<file path="src/rtl/alu_pkg.sv">
// alu_pkg: ALU op codes shared with the control decoder, and the alu_iter FSM state encoding
package alu_pkg;

    localparam logic [2:0] OP_AND = 3'b000;
    localparam logic [2:0] OP_OR  = 3'b001;
    localparam logic [2:0] OP_ADD = 3'b010;
    localparam logic [2:0] OP_MUL = 3'b011;
    localparam logic [2:0] OP_SUB = 3'b110;

    typedef enum logic [1:0] {IDLE, MUL, DONE} state_t;

    function automatic logic op_legal(input logic [2:0] op);
        return op inside {OP_AND, OP_OR, OP_ADD, OP_MUL, OP_SUB};
    endfunction

endpackage

</file>
<file path="src/rtl/mul_shift_add.sv">
// mul_shift_add: iterative shift-add multiplier retiring MUL_STEP multiplier bits per cycle; PW selects product width
module mul_shift_add #(
    parameter int WIDTH    = 32,
    parameter int MUL_STEP = 1,
    parameter int PW       = WIDTH
) (
    input  logic             clk_i,
    input  logic             rst_i,
    input  logic             start_i,
    input  logic [WIDTH-1:0] a_i,
    input  logic [WIDTH-1:0] b_i,
    output logic             done_o,
    output logic [PW-1:0]    prod_o
);

    localparam int STEPS = WIDTH / MUL_STEP;
    localparam int CW    = $clog2(STEPS + 1);

    logic [PW-1:0]    r_a;
    logic [PW-1:0]    r_acc;
    logic [PW-1:0]    w_part;
    logic [WIDTH-1:0] r_b;
    logic [CW-1:0]    r_cnt;

    // partial product of the multiplicand with the low MUL_STEP multiplier bits
    always_comb begin
        w_part = '0;
        for (int k = 0; k < MUL_STEP; k++)
            if (r_b[k]) w_part = w_part + (r_a << k);
    end

    // load operands on start, then accumulate and shift once per cycle until the count runs out
    always_ff @(posedge clk_i) begin
        if (!rst_i) begin
            r_a   <= '0;
            r_b   <= '0;
            r_acc <= '0;
            r_cnt <= '0;
        end else if (start_i) begin
            r_a   <= PW'(a_i);
            r_b   <= b_i;
            r_acc <= '0;
            r_cnt <= CW'(STEPS);
        end else if (r_cnt != '0) begin
            r_acc <= r_acc + w_part;
            r_a   <= r_a << MUL_STEP;
            r_b   <= r_b >> MUL_STEP;
            r_cnt <= r_cnt - CW'(1);
        end
    end

    // the final step's sum is presented combinationally so the caller can register it on that same edge
    assign done_o = r_cnt == CW'(1);
    assign prod_o = r_acc + w_part;

endmodule

</file>
<file path="src/rtl/alu_iter.sv">
// alu_iter: execution-stage ALU with valid/ready handshake; MUL is iterative. Optional macro ALU_ITER_OVF_EN adds ovf_o.
module alu_iter
    import alu_pkg::*;
#(
    parameter int WIDTH    = 32,
    parameter int MUL_STEP = 1
) (
    input  logic             clk_i,
    input  logic             rst_i,
    input  logic             valid_i,
    output logic             ready_o,
    input  logic [2:0]       ALUCtrl_i,
    input  logic [WIDTH-1:0] data1_i,
    input  logic [WIDTH-1:0] data2_i,
    output logic             valid_o,
    input  logic             ready_i,
    output logic [WIDTH-1:0] data_o,
    output logic             zero_o,
    output logic             illegal_o
`ifdef ALU_ITER_OVF_EN
    ,
    output logic             ovf_o
`endif
);

`ifdef ALU_ITER_OVF_EN
    localparam int PW = 2 * WIDTH;
`else
    localparam int PW = WIDTH;
`endif

    state_t           r_state;
    state_t           w_next;
    logic             w_accept;
    logic             w_is_mul;
    logic             w_mul_done;
    logic [PW-1:0]    w_prod;
    logic [WIDTH-1:0] w_sum;
    logic [WIDTH-1:0] w_diff;
    logic [WIDTH-1:0] w_res;
    logic [WIDTH-1:0] r_data;
    logic             r_zero;
    logic             r_illegal;

    assign w_accept = valid_i && r_state == IDLE;
    assign w_is_mul = ALUCtrl_i == OP_MUL;
    assign w_sum    = data1_i + data2_i;
    assign w_diff   = data1_i - data2_i;
    assign w_res    = ALUCtrl_i == OP_AND ? data1_i & data2_i :
                      ALUCtrl_i == OP_OR  ? data1_i | data2_i :
                      ALUCtrl_i == OP_ADD ? w_sum :
                      ALUCtrl_i == OP_SUB ? w_diff : '0;

`ifdef ALU_ITER_OVF_EN
    logic w_ovf;
    logic r_ovf;
    assign w_ovf = ALUCtrl_i == OP_ADD ? (data1_i[WIDTH-1] == data2_i[WIDTH-1]) && (w_sum[WIDTH-1] != data1_i[WIDTH-1]) :
                   ALUCtrl_i == OP_SUB ? (data1_i[WIDTH-1] != data2_i[WIDTH-1]) && (w_diff[WIDTH-1] != data1_i[WIDTH-1]) : 1'b0;
    assign ovf_o = r_ovf;
`endif

    mul_shift_add #(
        .WIDTH   (WIDTH),
        .MUL_STEP(MUL_STEP),
        .PW      (PW)
    ) u_mul (
        .clk_i  (clk_i),
        .rst_i  (rst_i),
        .start_i(w_accept && w_is_mul),
        .a_i    (data1_i),
        .b_i    (data2_i),
        .done_o (w_mul_done),
        .prod_o (w_prod)
    );

    // state register
    always_ff @(posedge clk_i) begin
        if (!rst_i) r_state <= IDLE;
        else        r_state <= w_next;
    end

    // next state: single-cycle ops go straight to DONE, MUL waits for the multiplier
    always_comb begin
        w_next = r_state;
        case (r_state)
            IDLE:    if (valid_i) w_next = w_is_mul ? MUL : DONE;
            MUL:     if (w_mul_done) w_next = DONE;
            DONE:    if (ready_i) w_next = IDLE;
            default: w_next = IDLE;
        endcase
    end

    // handshake outputs decoded from state; zero flag only meaningful alongside a valid result
    always_comb begin
        ready_o = r_state == IDLE;
        valid_o = r_state == DONE;
        zero_o  = r_zero && valid_o;
    end

    // result registers: loaded on a single-cycle accept or on multiplier completion, held otherwise
    always_ff @(posedge clk_i) begin
        if (!rst_i) begin
            r_data    <= '0;
            r_zero    <= 1'b0;
            r_illegal <= 1'b0;
`ifdef ALU_ITER_OVF_EN
            r_ovf     <= 1'b0;
`endif
        end else if (w_accept && !w_is_mul) begin
            r_data    <= w_res;
            r_zero    <= w_res == '0;
            r_illegal <= !op_legal(ALUCtrl_i);
`ifdef ALU_ITER_OVF_EN
            r_ovf     <= w_ovf;
`endif
        end else if (r_state == MUL && w_mul_done) begin
            r_data    <= w_prod[WIDTH-1:0];
            r_zero    <= w_prod[WIDTH-1:0] == '0;
            r_illegal <= 1'b0;
`ifdef ALU_ITER_OVF_EN
            r_ovf     <= |w_prod[PW-1:WIDTH];
`endif
        end
    end

    assign data_o    = r_data;
    assign illegal_o = r_illegal;

endmodule

</file>
<file path="config.mk">
export PLATFORM = asap7
export DESIGN_NAME = alu_iter
export DESIGN_NICKNAME = d
export VERILOG_FILES = /design/src/rtl/alu_pkg.sv /design/src/rtl/mul_shift_add.sv /design/src/rtl/alu_iter.sv
export SDC_FILE = /design/constraint.sdc
export NUM_CORES = 1
export LEC_CHECK = 0
export BUFFER_PORTS_ARGS = -buffer_cell BUFx4_ASAP7_75t_R
export CAP_MARGIN = 5
export CORE_MARGIN = 1.2
export CORE_UTILIZATION = 55
export CORNER = WC
export DETAILED_ROUTE_END_ITERATION = 8
export PLACE_DENSITY = 0.86
export SLEW_MARGIN = 20
export SYNTH_ARGS = -nofsm -noshare
export SYNTH_HDL_FRONTEND = slang
export SYNTH_HIERARCHICAL = 1
export SYNTH_MINIMUM_KEEP_SIZE = 0
export SYNTH_SLANG_ARGS = --single-unit
</file>
<file path="constraint.sdc">
# times in ps, capacitances in fF
create_clock -name clk_i -period 1105 [get_ports clk_i]
set_input_delay 0 -clock clk_i [delete_from_list [all_inputs] [get_ports clk_i]]
set_output_delay 0 -clock clk_i [all_outputs]
set_load 1 [all_outputs]
</file>
==> results of run 1 <==
==> worst paths after layout <==
check,startpoint,endpoint
worst max-delay path,u_mul/r_b[0],r_zero
worst min-delay path,data2_i[24],u_mul/r_b[24]
worst max register to register,u_mul/r_b[0],r_zero
worst min register to register,data_o[28],data_o[28]
==> worst reg2reg max path, stage delays in order (launching register included) <==
cell	delay, ps
DFFHQNx3	104
BUFx6f	83
BUFx5	111
NOR2x1	52
XNOR2x2	55
AO32x1	57
OAI21x1	39
OR2x2	43
AO221x1	54
AO22x2	47
XNOR2x1	38
OR4x1	61
OR5x1	76
OR4x1	61
AOI21x1	19
OA21x2	39
==> repair_timing <==
item | in CTS | in global routing
hold buffers | 181 | 12
hold endpoints to repair | 96 | 12
endpoints found under the setup margin | 0 | 0
==> logic make-up after synthesis <==
logic type      share of synthesized area (%)
xor+xnor                                 12.5
flops                                    16.8
simple gates                             24.9
buf+inv                                  8.96
compound gates                           33.5
fa+ha+maj                                3.38
==> sequential cells by signal (all words and copies together), names as in the netlist <==
signal	count
data_o	32
r_state	2
u_mul/r_acc	32
u_mul/r_b	32
illegal_o	1
u_mul/r_a	32
u_mul/r_cnt	6
r_zero	1
==> cell type report <==
cell class | count | area, um2
Inverter | 175 | 7.68
Clock buffer | 25 | 5.76
Clock inverter | 5 | 0.423
Tap cell | 152 | 4.43
Fill cell | 1977 | 163
Multi-Input combinational cell | 1588 | 178
Timing Repair Buffer | 318 | 26.8
Sequential cell | 138 | 40.3
==> power by group through the flow <==
stage / Clock, mW / Combinational [mW] / Sequential, mW
after floorplan: 0 / 0.401 / 0.187
after global placement: 0 / 0.415 / 0.205
after detailed placement: 0 / 0.420 / 0.206
after CTS: 0.138 / 0.452 / 0.202
after global routing: 0.143 / 0.479 / 0.204
final: 0.138 / 0.462 / 0.203
==> cell usage in the layout, fill, tap and decap left out, types with 20 or more instances in the layout <==
cell,n
AOI21x1,36
AND3x1,69
OA211x2,159
AO22x1,23
INVx1,173
OA21x2,58
OR2x2,62
AO221x1,40
OAI21x1,35
BUFx4,107
AO32x1,32
AND4x1,20
XOR2x2,58
OR3x1,29
AOI221x1,20
NAND2x1,140
DFFHQNx1,137
NOR2x1,81
AOI211x1,29
BUFx2,204
AO21x1,212
OR4x1,22
AND2x2,212
MAJx2,57
XNOR2x2,119
==> through the flow <==
| step | util (%) | hold slack, ps | instance area [um2] | worst slack [ps] |
|---|---|---|---|---|
| finish | 61.7 | 7.38 | 263 | 145 |
| global route | 61.7 | 0.238 | 263 | 135 |
| CTS | 61.4 | 0.256 | 262 | 161 |
| detailed placement | 56.9 | 80.4 | 243 | 166 |
| global placement | 56.9 | 79.7 | 243 | 181 |
| floorplan | - | 23.1 | 240 | 5.43 |
==> routing by layer <==
layer / track usage [%] / vias up
M2: 32.5 / 11000
M3: 27.6 / 2038
M4: 5.04 / 170
M1: - / 7606
M7: 0 / -
M5: 2.70 / 6
M6: 0 / 0
==> metrics.cfg, run 1 <==
[setup_path]
crit_required_ps=1218
path_cells=BUFx6f > BUFx5 > NOR2x1 > XNOR2x2 > AO32x1 > OAI21x1 > OR2x2 > AO221x1 > AO22x2 > XNOR2x1 > OR4x1 > OR5x1 > OR4x1 > AOI21x1 > OA21x2
worstSetupEndpointType=flop
critical-path-top-delay-family=simple AND/OR/NAND/NOR gates
cp_num_buf_inv=2
critPathLaunchType=flop
max_stage_delay_ps=104
rrSetupSlack_ps=145
crit_type=flop to flop
cp_common_cell=OR4x1
slowest_stage=DFFHQNx3
cp.depth=15
worstPathArrival_ps=1073
crit_fanout=59
r2r_cells=15

[hold_path]
hold_path_class=input port to flop
hold_depth=5

[final_layout]
areaGrowthSynthToFinish_pct=9.85
instances_no_fill=2401
antenna_cells=0
nets=2312
drive_gt1_share_pct=49.1

[floorplan]
rows=76
core-area_um2=427
die_area_um2=542
initial_core_util_pct=56.2
ios=107
die_y_um=23.3
fp.dieW_um=23.3

[global_route]
grt_usage_pct=13.9
grt_max_degree=73
grt_pass1_vias=18000
grt_pass1_wl_um=9630
grt_overflow=0

[pwr]
power.total_mw=0.803
p_int_mw=0.507
p_per_area_nw_per_um2=3050
leakagePower_nw=3260
vdd_drop_max_v=0.00319
combPwrFrac_pct=57.6
pwr-share-clk_pct=17.2
pwr-share-seq_pct=25.3
swShare_pct=36.4
power.switching_mw=0.292

[clocking]
clkTransAtPathRegs_ps=24
cts.sinks=138
clk_latency_ps=136
htree_levels=4
cts_setup_buffers=0
cts_root_buf=BUFx4
cts_resized=0
numCtsBuffers=17
cts_tree=done
cts_max_path_buffers=2

[sta]
relSlewSlack_pct=26.3
final_max_slew_viol_count=0
finalHoldViolCount=0
layout_min_cycle_time_ps=960
worstMarginPinSlew_ps=236
clock_skew_ps=12.7
setup_viol=0
post-route-period-util_pct=86.9
fin_setup_tns_ps=0
max_freq_mhz=1040
rsz0062_at_grt=false

[detailed_routing]
drt-initial-drc-count=725
route.m4.wl_um=1140
routed-wl-m3_um=3060
vias_per_cell=8.65
vias=20800
ant_nets=0
wl_m2_um=2080
routed_wl_um=6450
routedWlPerCell_um=2.69
drt_pass1_iterations=5
drc=0
top_layer=M6

[synth]
yosysSeqAreaShare_pct=16.8
synth.distinct_cells=47
synth_area_leader_cell=DFFHQNx1
netlist.area_leader.share_pct=16.8
syn_nets=2146
syn_area_per_cell_um2=0.116
async_flop_share_pct=0
yosys_register_bits=138
synthFlopType=DFFHQNx1
synth_area_leaders=DFFHQNx1 (17%), XNOR2x2 (8.0%), AND2x2 (7.7%), AO21x1 (7.7%), OA211x2 (7.7%)
synth_common_cells=AND2x2 (212), AO21x1 (212), INVx1 (174)
synth_area_um2=240
synth_warnings=33
netlist_instances=2072

[placed_design]
dpl.hpwl_um=4750
port_buffers=106
dp_cells=2176
finalWeightedCongestion=0.642

[outcome]
status=finished clean

[job]
max_cap_violations=0

No activity file was read; power rests on OpenSTA's default activity.
==> inputs of run 2 (changes only) <==
- ABC_AREA: default -> 1
- ABC_CLOCK_PERIOD_IN_PS: default -> 1105
- SKIP_CTS_REPAIR_TIMING: default -> 1
==> run 2 against run 1 <==
Compared with the run above: sequential share of layout area fell by 1.1 points; cell area grew 7.6%; register-to-register slack improved by 31 ps; largest power group unchanged.
==> metrics.cfg, run 2 <==
[outcome]
status=finished clean

[synth]
async_flop_share_pct=0  ; unchanged
synth_warnings=33  ; unchanged
yosysMostFrequentCell=INVx1
yosysSeqAreaShare_pct=15.9  ; -0.93 points
synthFlopType=DFFHQNx1
syn_nets=2465  ; +15%
synth.distinct_cells=39  ; -17%
netlist_instances=2391  ; +15%
syn_area_per_cell_um2=0.106  ; -8.2%
synth_common_cells=INVx1 (405), NOR2x1 (284), AOI21x1 (259)
synth_area_um2=254  ; +5.9%
synth_area_leader_cell=DFFHQNx1
synth_area_leaders=DFFHQNx1 (16%), AOI21x1 (12%), NOR2x1 (9.8%), OAI21x1 (9.4%), NAND2x1 (8.9%)
netlist.area_leader.share_pct=15.9  ; -0.93 points
yosys_register_bits=138  ; unchanged

[sta]
fin_setup_tns_ps=0  ; unchanged
rsz0062_at_grt=false
setup_viol=0  ; unchanged
relSlewSlack_pct=25.4  ; -0.90 points
final_max_slew_viol_count=0  ; unchanged
max_freq_mhz=1080  ; +3.3%
clock_skew_ps=18.5  ; +5.79 ps
layout_min_cycle_time_ps=929  ; -30.7 ps
post-route-period-util_pct=84.1  ; -2.8 points
worstMarginPinSlew_ps=239  ; +2.88 ps
finalHoldViolCount=0  ; unchanged

[placed_design]
port_buffers=106  ; unchanged
finalWeightedCongestion=0.674  ; +4.9%
place_area_um2=262  ; +7.8%
dpl.hpwl_um=5370  ; +13%
dp_cells=2563  ; +18%

[clocking]
clkTransAtPathRegs_ps=24  ; about the same
cts_root_buf=BUFx8
cts.sinks=138  ; unchanged
clk_latency_ps=126  ; -10 ps
cts_tree=done
cts_max_path_buffers=2  ; unchanged
htree_levels=4  ; unchanged
numCtsBuffers=17  ; unchanged

[floorplan]
rows=79  ; +3.9%
die_area_um2=570  ; +5.3%
core-area_um2=457  ; +7.2%
ios=107  ; unchanged
die_y_um=23.9  ; +2.6%
fp.dieW_um=23.9  ; +2.6%
initial_core_util_pct=55.5  ; -0.68 points

[detailed_routing]
drt_pass1_iterations=4  ; -1
ant_nets=0  ; unchanged
drc=0  ; unchanged
vias=21400  ; +3.0%
route.m4.wl_um=946  ; -17%
wl_m2_um=2090  ; +0.63%
routed_wl_um=6850  ; +6.2%
vias_per_cell=7.78  ; -10%
routedWlPerCell_um=2.49  ; -7.3%
drt-initial-drc-count=350  ; -52%
routed-wl-m3_um=3540  ; +16%

[setup_path]
path_cells=BUFx2 > NOR2x2 > XOR2x2 > NOR2x2 > NAND2x2 > NOR2x1 > NAND2x1 > INVx1 > NAND2x1 > NAND3x1 > NAND2x1 > INVx1 > OR4x1 > OR5x1 > OR4x1 > AO21x1 > AOI21x1
max_stage_delay_ps=163  ; +60 ps
worstPathArrival_ps=1021  ; -53 ps
crit_type=flop to flop
worstSetupEndpointType=flop
cp_num_buf_inv=3  ; +1
critPathLaunchType=flop
cp_common_cell=NAND2x1
critical-path-top-delay-family=simple AND/OR/NAND/NOR gates
slowest_stage=DFFHQNx3
crit_required_ps=1196  ; -22 ps
crit_fanout=17  ; -71%

[final_layout]
final_cell_area_um2=283  ; +7.6%
areaGrowthSynthToFinish_pct=11.6
drive_gt1_share_pct=27.8  ; -21 points
mostFrequentLayoutCell=INVx1
instances_no_fill=2751  ; +15%
final_cell_mix=INVx1 (401), NOR2x1 (284), AOI21x1 (259), NAND2x1 (257), OAI21x1 (205)
fill_cells=2138  ; +8.1%
regArea_um2=40.3  ; unchanged
antenna_cells=0  ; unchanged
fin_util_pct=62.0  ; +0.23 points
multi_input_area_um2=186  ; +4.5%
nets=2654  ; +15%

[pwr]
vdd_drop_max_v=0.00185  ; -42%
leakagePower_nw=3370  ; +3.4%
p_per_area_nw_per_um2=2610  ; -14%

[global_route]
grt_max_degree=95  ; +30%
grt_overflow=0  ; unchanged
grt_pass1_wl_um=9960  ; +3.5%
grt_usage_pct=14.0  ; +0.055 points
grt_pass1_vias=18700  ; +3.6%

[job]
max_cap_violations=0  ; unchanged

[hold_path]
hold_path_class=input port to flop

## run 2: worst paths after layout
kind | endpoint | slack [ps] | depth (start not counted) | startpoint
min reg2reg | u_mul/r_b[26] | 94 | 2 | u_mul/r_b[27]
max reg2reg | r_zero | 176 | 17 | u_mul/r_b[0]
min | u_mul/r_a[4] | 3 | 4 | data1_i[4]
max | r_zero | 176 | 17 | u_mul/r_b[0]
## run 2: worst min-delay path, delay by kind of cell
kind,cells,cell delay [ps]
buf+inv,2,67
compound gates,2,72
## run 2: layout make-up
cell class | count | share of cell area (%)
Sequential cell | 138 | 14.2
Tap cell | 158 | 1.63
Clock buffer | 17 | 1.87
Timing Repair Buffer | 283 | 8.44
Multi-Input combinational cell | 1726 | 65.7
Clock inverter | 15 | 1.72
Inverter | 414 | 6.47
## run 2: metrics by stage
step | power, mW | hold slack [ps] | setup slack (ps)
CTS | 0.726 | -69.5 | 188
global route | 0.758 | 0.0284 | 159
detailed placement | 0.562 | 56.3 | 191
floorplan | 0.511 | 9.58 | 351
finish | 0.740 | 2.82 | 176
global placement | 0.555 | 55.3 | 205
## run 2: logic make-up (layout without fill, tap and decap cells)
| family | after synthesis | in the layout | share of synthesized area, % |
|---|---|---|---|
| and+or+nand+nor | 800 | 800 | 29.9 |
| adders and majority gates | 14 | 14 | 0.810 |
| buffers and inverters | 527 | 729 | 10.9 |
| xor gates and xnor gates | 121 | 121 | 7.65 |
| AOI/OAI and AO/OA | 791 | 791 | 34.9 |
| DFF | 138 | 138 | 15.9 |
## run 2: power breakdown
part	internal, mW	switching, mW	total, mW	leakage [nW]
registers	0.157	0.0223	0.179	366
logic	0.149	0.243	0.395	2850
clock network	0.0921	0.0730	0.165	157
total	0.398	0.338	0.740	3370
## run 2: per-layer routing
metal  global-route usage, %  share of wire, %  vias to the layer above
M1                         -                 -                     8063
M2                      30.2                31                    11500
M6                         0              0.16                        2
M3                      29.6                52                     1657
M4                      3.67                14                      200
M5                      4.37               3.7                        6
M7                         0             0.015                        -
==> inputs of run 3 (changes only) <==
- ABC_CLOCK_PERIOD_IN_PS: 1105 -> 800
- clock period: 1105 -> 800 ps (I/O delays scaled with it)
==> run 3 against run 2 <==
Compared with the run above: the run now ends with hold timing, setup timing unresolved; combinational power up 43%; cell count up 1.6%; hold slack got worse by 3.2 ps; non-clock buffer count up 45; clock skew fell by 6.5 ps; sequential power grew 39%; largest cell class unchanged; largest power group unchanged.
==> metrics.cfg, run 3 (synthesis results as in run 2) <==
[clocking]
clk_latency_ps=119  ; -6 ps
cts.sinks=138  ; unchanged
clkTransAtPathRegs_ps=21  ; -3 ps
cts_max_path_buffers=2  ; unchanged
cts_root_buf=BUFx8
htree_levels=4  ; unchanged
numCtsBuffers=17  ; unchanged
cts_tree=done

[pwr]
swShare_pct=45.0  ; -0.75 points
power.total_mw=1.04  ; +40%
leakagePower_nw=3520  ; +4.2%
power.switching_mw=0.467  ; +38%
p_per_area_nw_per_um2=3610  ; +38%
combPwrFrac_pct=54.5  ; +1.1 points
pwr-share-clk_pct=21.6  ; -0.7 points
vdd_drop_max_v=0.00233  ; +26%
p_int_mw=0.567  ; +43%
pwr-share-seq_pct=23.9  ; -0.3 points

[global_route]
grt_max_degree=53  ; -44%
grt_overflow=0  ; unchanged
grt_pass1_wl_um=9950  ; -0.10%
grt_pass1_vias=18800  ; +0.78%
grt_usage_pct=13.9  ; -0.098 points

[setup_path]
worstSetupEndpointType=flop
cp_common_cell=AOI21x1
critical-path-top-delay-family=simple AND/OR/NAND/NOR gates
crit_fanout=4  ; -13
rrSetupSlack_ps=-13  ; -189 ps
critPathLaunchType=flop
max_stage_delay_ps=118  ; -45 ps
crit_required_ps=888  ; -308 ps
slowest_stage=DFFHQNx3
cp_num_buf_inv=3  ; unchanged
worstPathArrival_ps=902  ; -119 ps
crit_type=flop to flop
path_cells=BUFx6f > NOR2x1 > INVx1 > FAx1 > NAND3x1 > OAI21x1 > AOI21x1 > OAI21x1 > AOI21x1 > XOR2x2 > INVx2 > OR4x1 > OR5x1 > OR4x1 > AO21x1 > AOI21x1

[sta]
final_max_slew_viol_count=0  ; unchanged
relSlewSlack_pct=22.0  ; -3.4 points
post-route-period-util_pct=102  ; +18 points
clock_skew_ps=12.1  ; -6.47 ps
setup_viol=1  ; +1
layout_setup_ws_ps=-13.2  ; -189 ps
max_freq_mhz=1230  ; +14%
layout_min_cycle_time_ps=813  ; -116 ps
timing.hold.ws_ps=-0.405  ; -3.23 ps
worstMarginPinSlew_ps=250  ; +10.9 ps
finalHoldViolCount=1  ; +1

[outcome]
status=complete, but fails checks
violations=hold timing, setup timing

[final_layout]
areaGrowthSynthToFinish_pct=13.2
final_cell_area_um2=287  ; +1.4%
multi_input_area_um2=187  ; +0.63%
final_cell_mix=INVx1 (398), NOR2x1 (274), AOI21x1 (259), NAND2x1 (247), BUFx2 (206)
fill_cells=2072  ; -3.1%
drive_gt1_share_pct=29.9  ; +2.1 points
mostFrequentLayoutCell=INVx1
regArea_um2=40.3  ; unchanged
antenna_cells=0  ; unchanged
fin_util_pct=62.8  ; +0.87 points
nets=2699  ; +1.7%

[detailed_routing]
ant_nets=0  ; unchanged
drc=0  ; unchanged
vias=21700  ; +1.4%
routedWlPerCell_um=2.49  ; about the same
vias_per_cell=7.76  ; -0.27%
drt_pass1_iterations=6  ; +2
drt-initial-drc-count=323  ; -7.7%
routed_wl_um=6960  ; +1.7%

[floorplan]
ios=107  ; unchanged
initial_core_util_pct=55.5  ; unchanged
die_y_um=23.9  ; unchanged
core-area_um2=457  ; unchanged
die_area_um2=570  ; unchanged
rows=79  ; unchanged
fp.dieW_um=23.9  ; unchanged

[job]
max_cap_violations=0  ; unchanged

[hold_path]
hold_path_class=input port to flop

[placed_design]
finalWeightedCongestion=0.661  ; -1.9%
port_buffers=106  ; unchanged
pre_cts_ws_ps=-9.16  ; -200 ps
place_area_um2=265  ; +1.1%
dpl.hpwl_um=5500  ; +2.5%

[run 3: changes by cell type in the layout (fill, tap and decap cells not counted), sizes merged]
cell     delta
CKINVDC     -8
INV         +6
BUF        +47
[run 3: metal layers]
metal	track usage, %	routed length (um)
M7	0	0
M2	30.6	2100
M6	0	4
M3	29.5	3610
M4	3.01	993
M5	4.16	255
[run 3: path summary, 6_finish.rpt]
check | startpoint | end | cells past startpoint
setup / recovery | u_mul/r_b[0] | r_zero | 16
hold / removal | data2_i[6] | u_mul/r_b[6] | 4
setup reg to reg | u_mul/r_b[0] | r_zero | 16
hold reg to reg | u_mul/r_cnt[5] | u_mul/r_cnt[5] | 2
[run 3: cell type report]
cell class,count,share of cell area (%)
inverter,414,6.39
sequential,138,14.0
clock buffer,19,2.04
timing repair buffer,328,9.85
multi-input combinational,1726,65.1
tap,158,1.60
clock inverter,13,0.954
[run 3: worst register-to-register path, stage by stage (launching register included)]
cell	delay, ps
DFFHQNx3	118
BUFx6f	43
NOR2x1	27
INVx1	27
FAx1	62
NAND3x1	31
OAI21x1	43
AOI21x1	42
OAI21x1	44
AOI21x1	31
XOR2x2	61
INVx2	16
OR4x1	55
OR5x1	66
OR4x1	61
AO21x1	38
AOI21x1	19
[run 3: through the flow]
step | setup TNS [ps] | cells
finish | -13.2 | 2796
global route | -15.2 | 2796
CTS | -26.6 | 2631
detailed placement | -9.16 | 2599
global placement | 0 | 2597
floorplan | 0 | 2391
[run 3: power by group through the flow]
stage          clock, mW  combinational, mW  sequential (mW)
2_1_floorplan          0              0.463            0.241
3_3_place_gp           0              0.523            0.251
3_5_place_dp           0              0.532            0.251
4_1_cts            0.223              0.534            0.246
5_1_grt            0.230              0.583            0.249
6_report           0.224              0.566            0.248
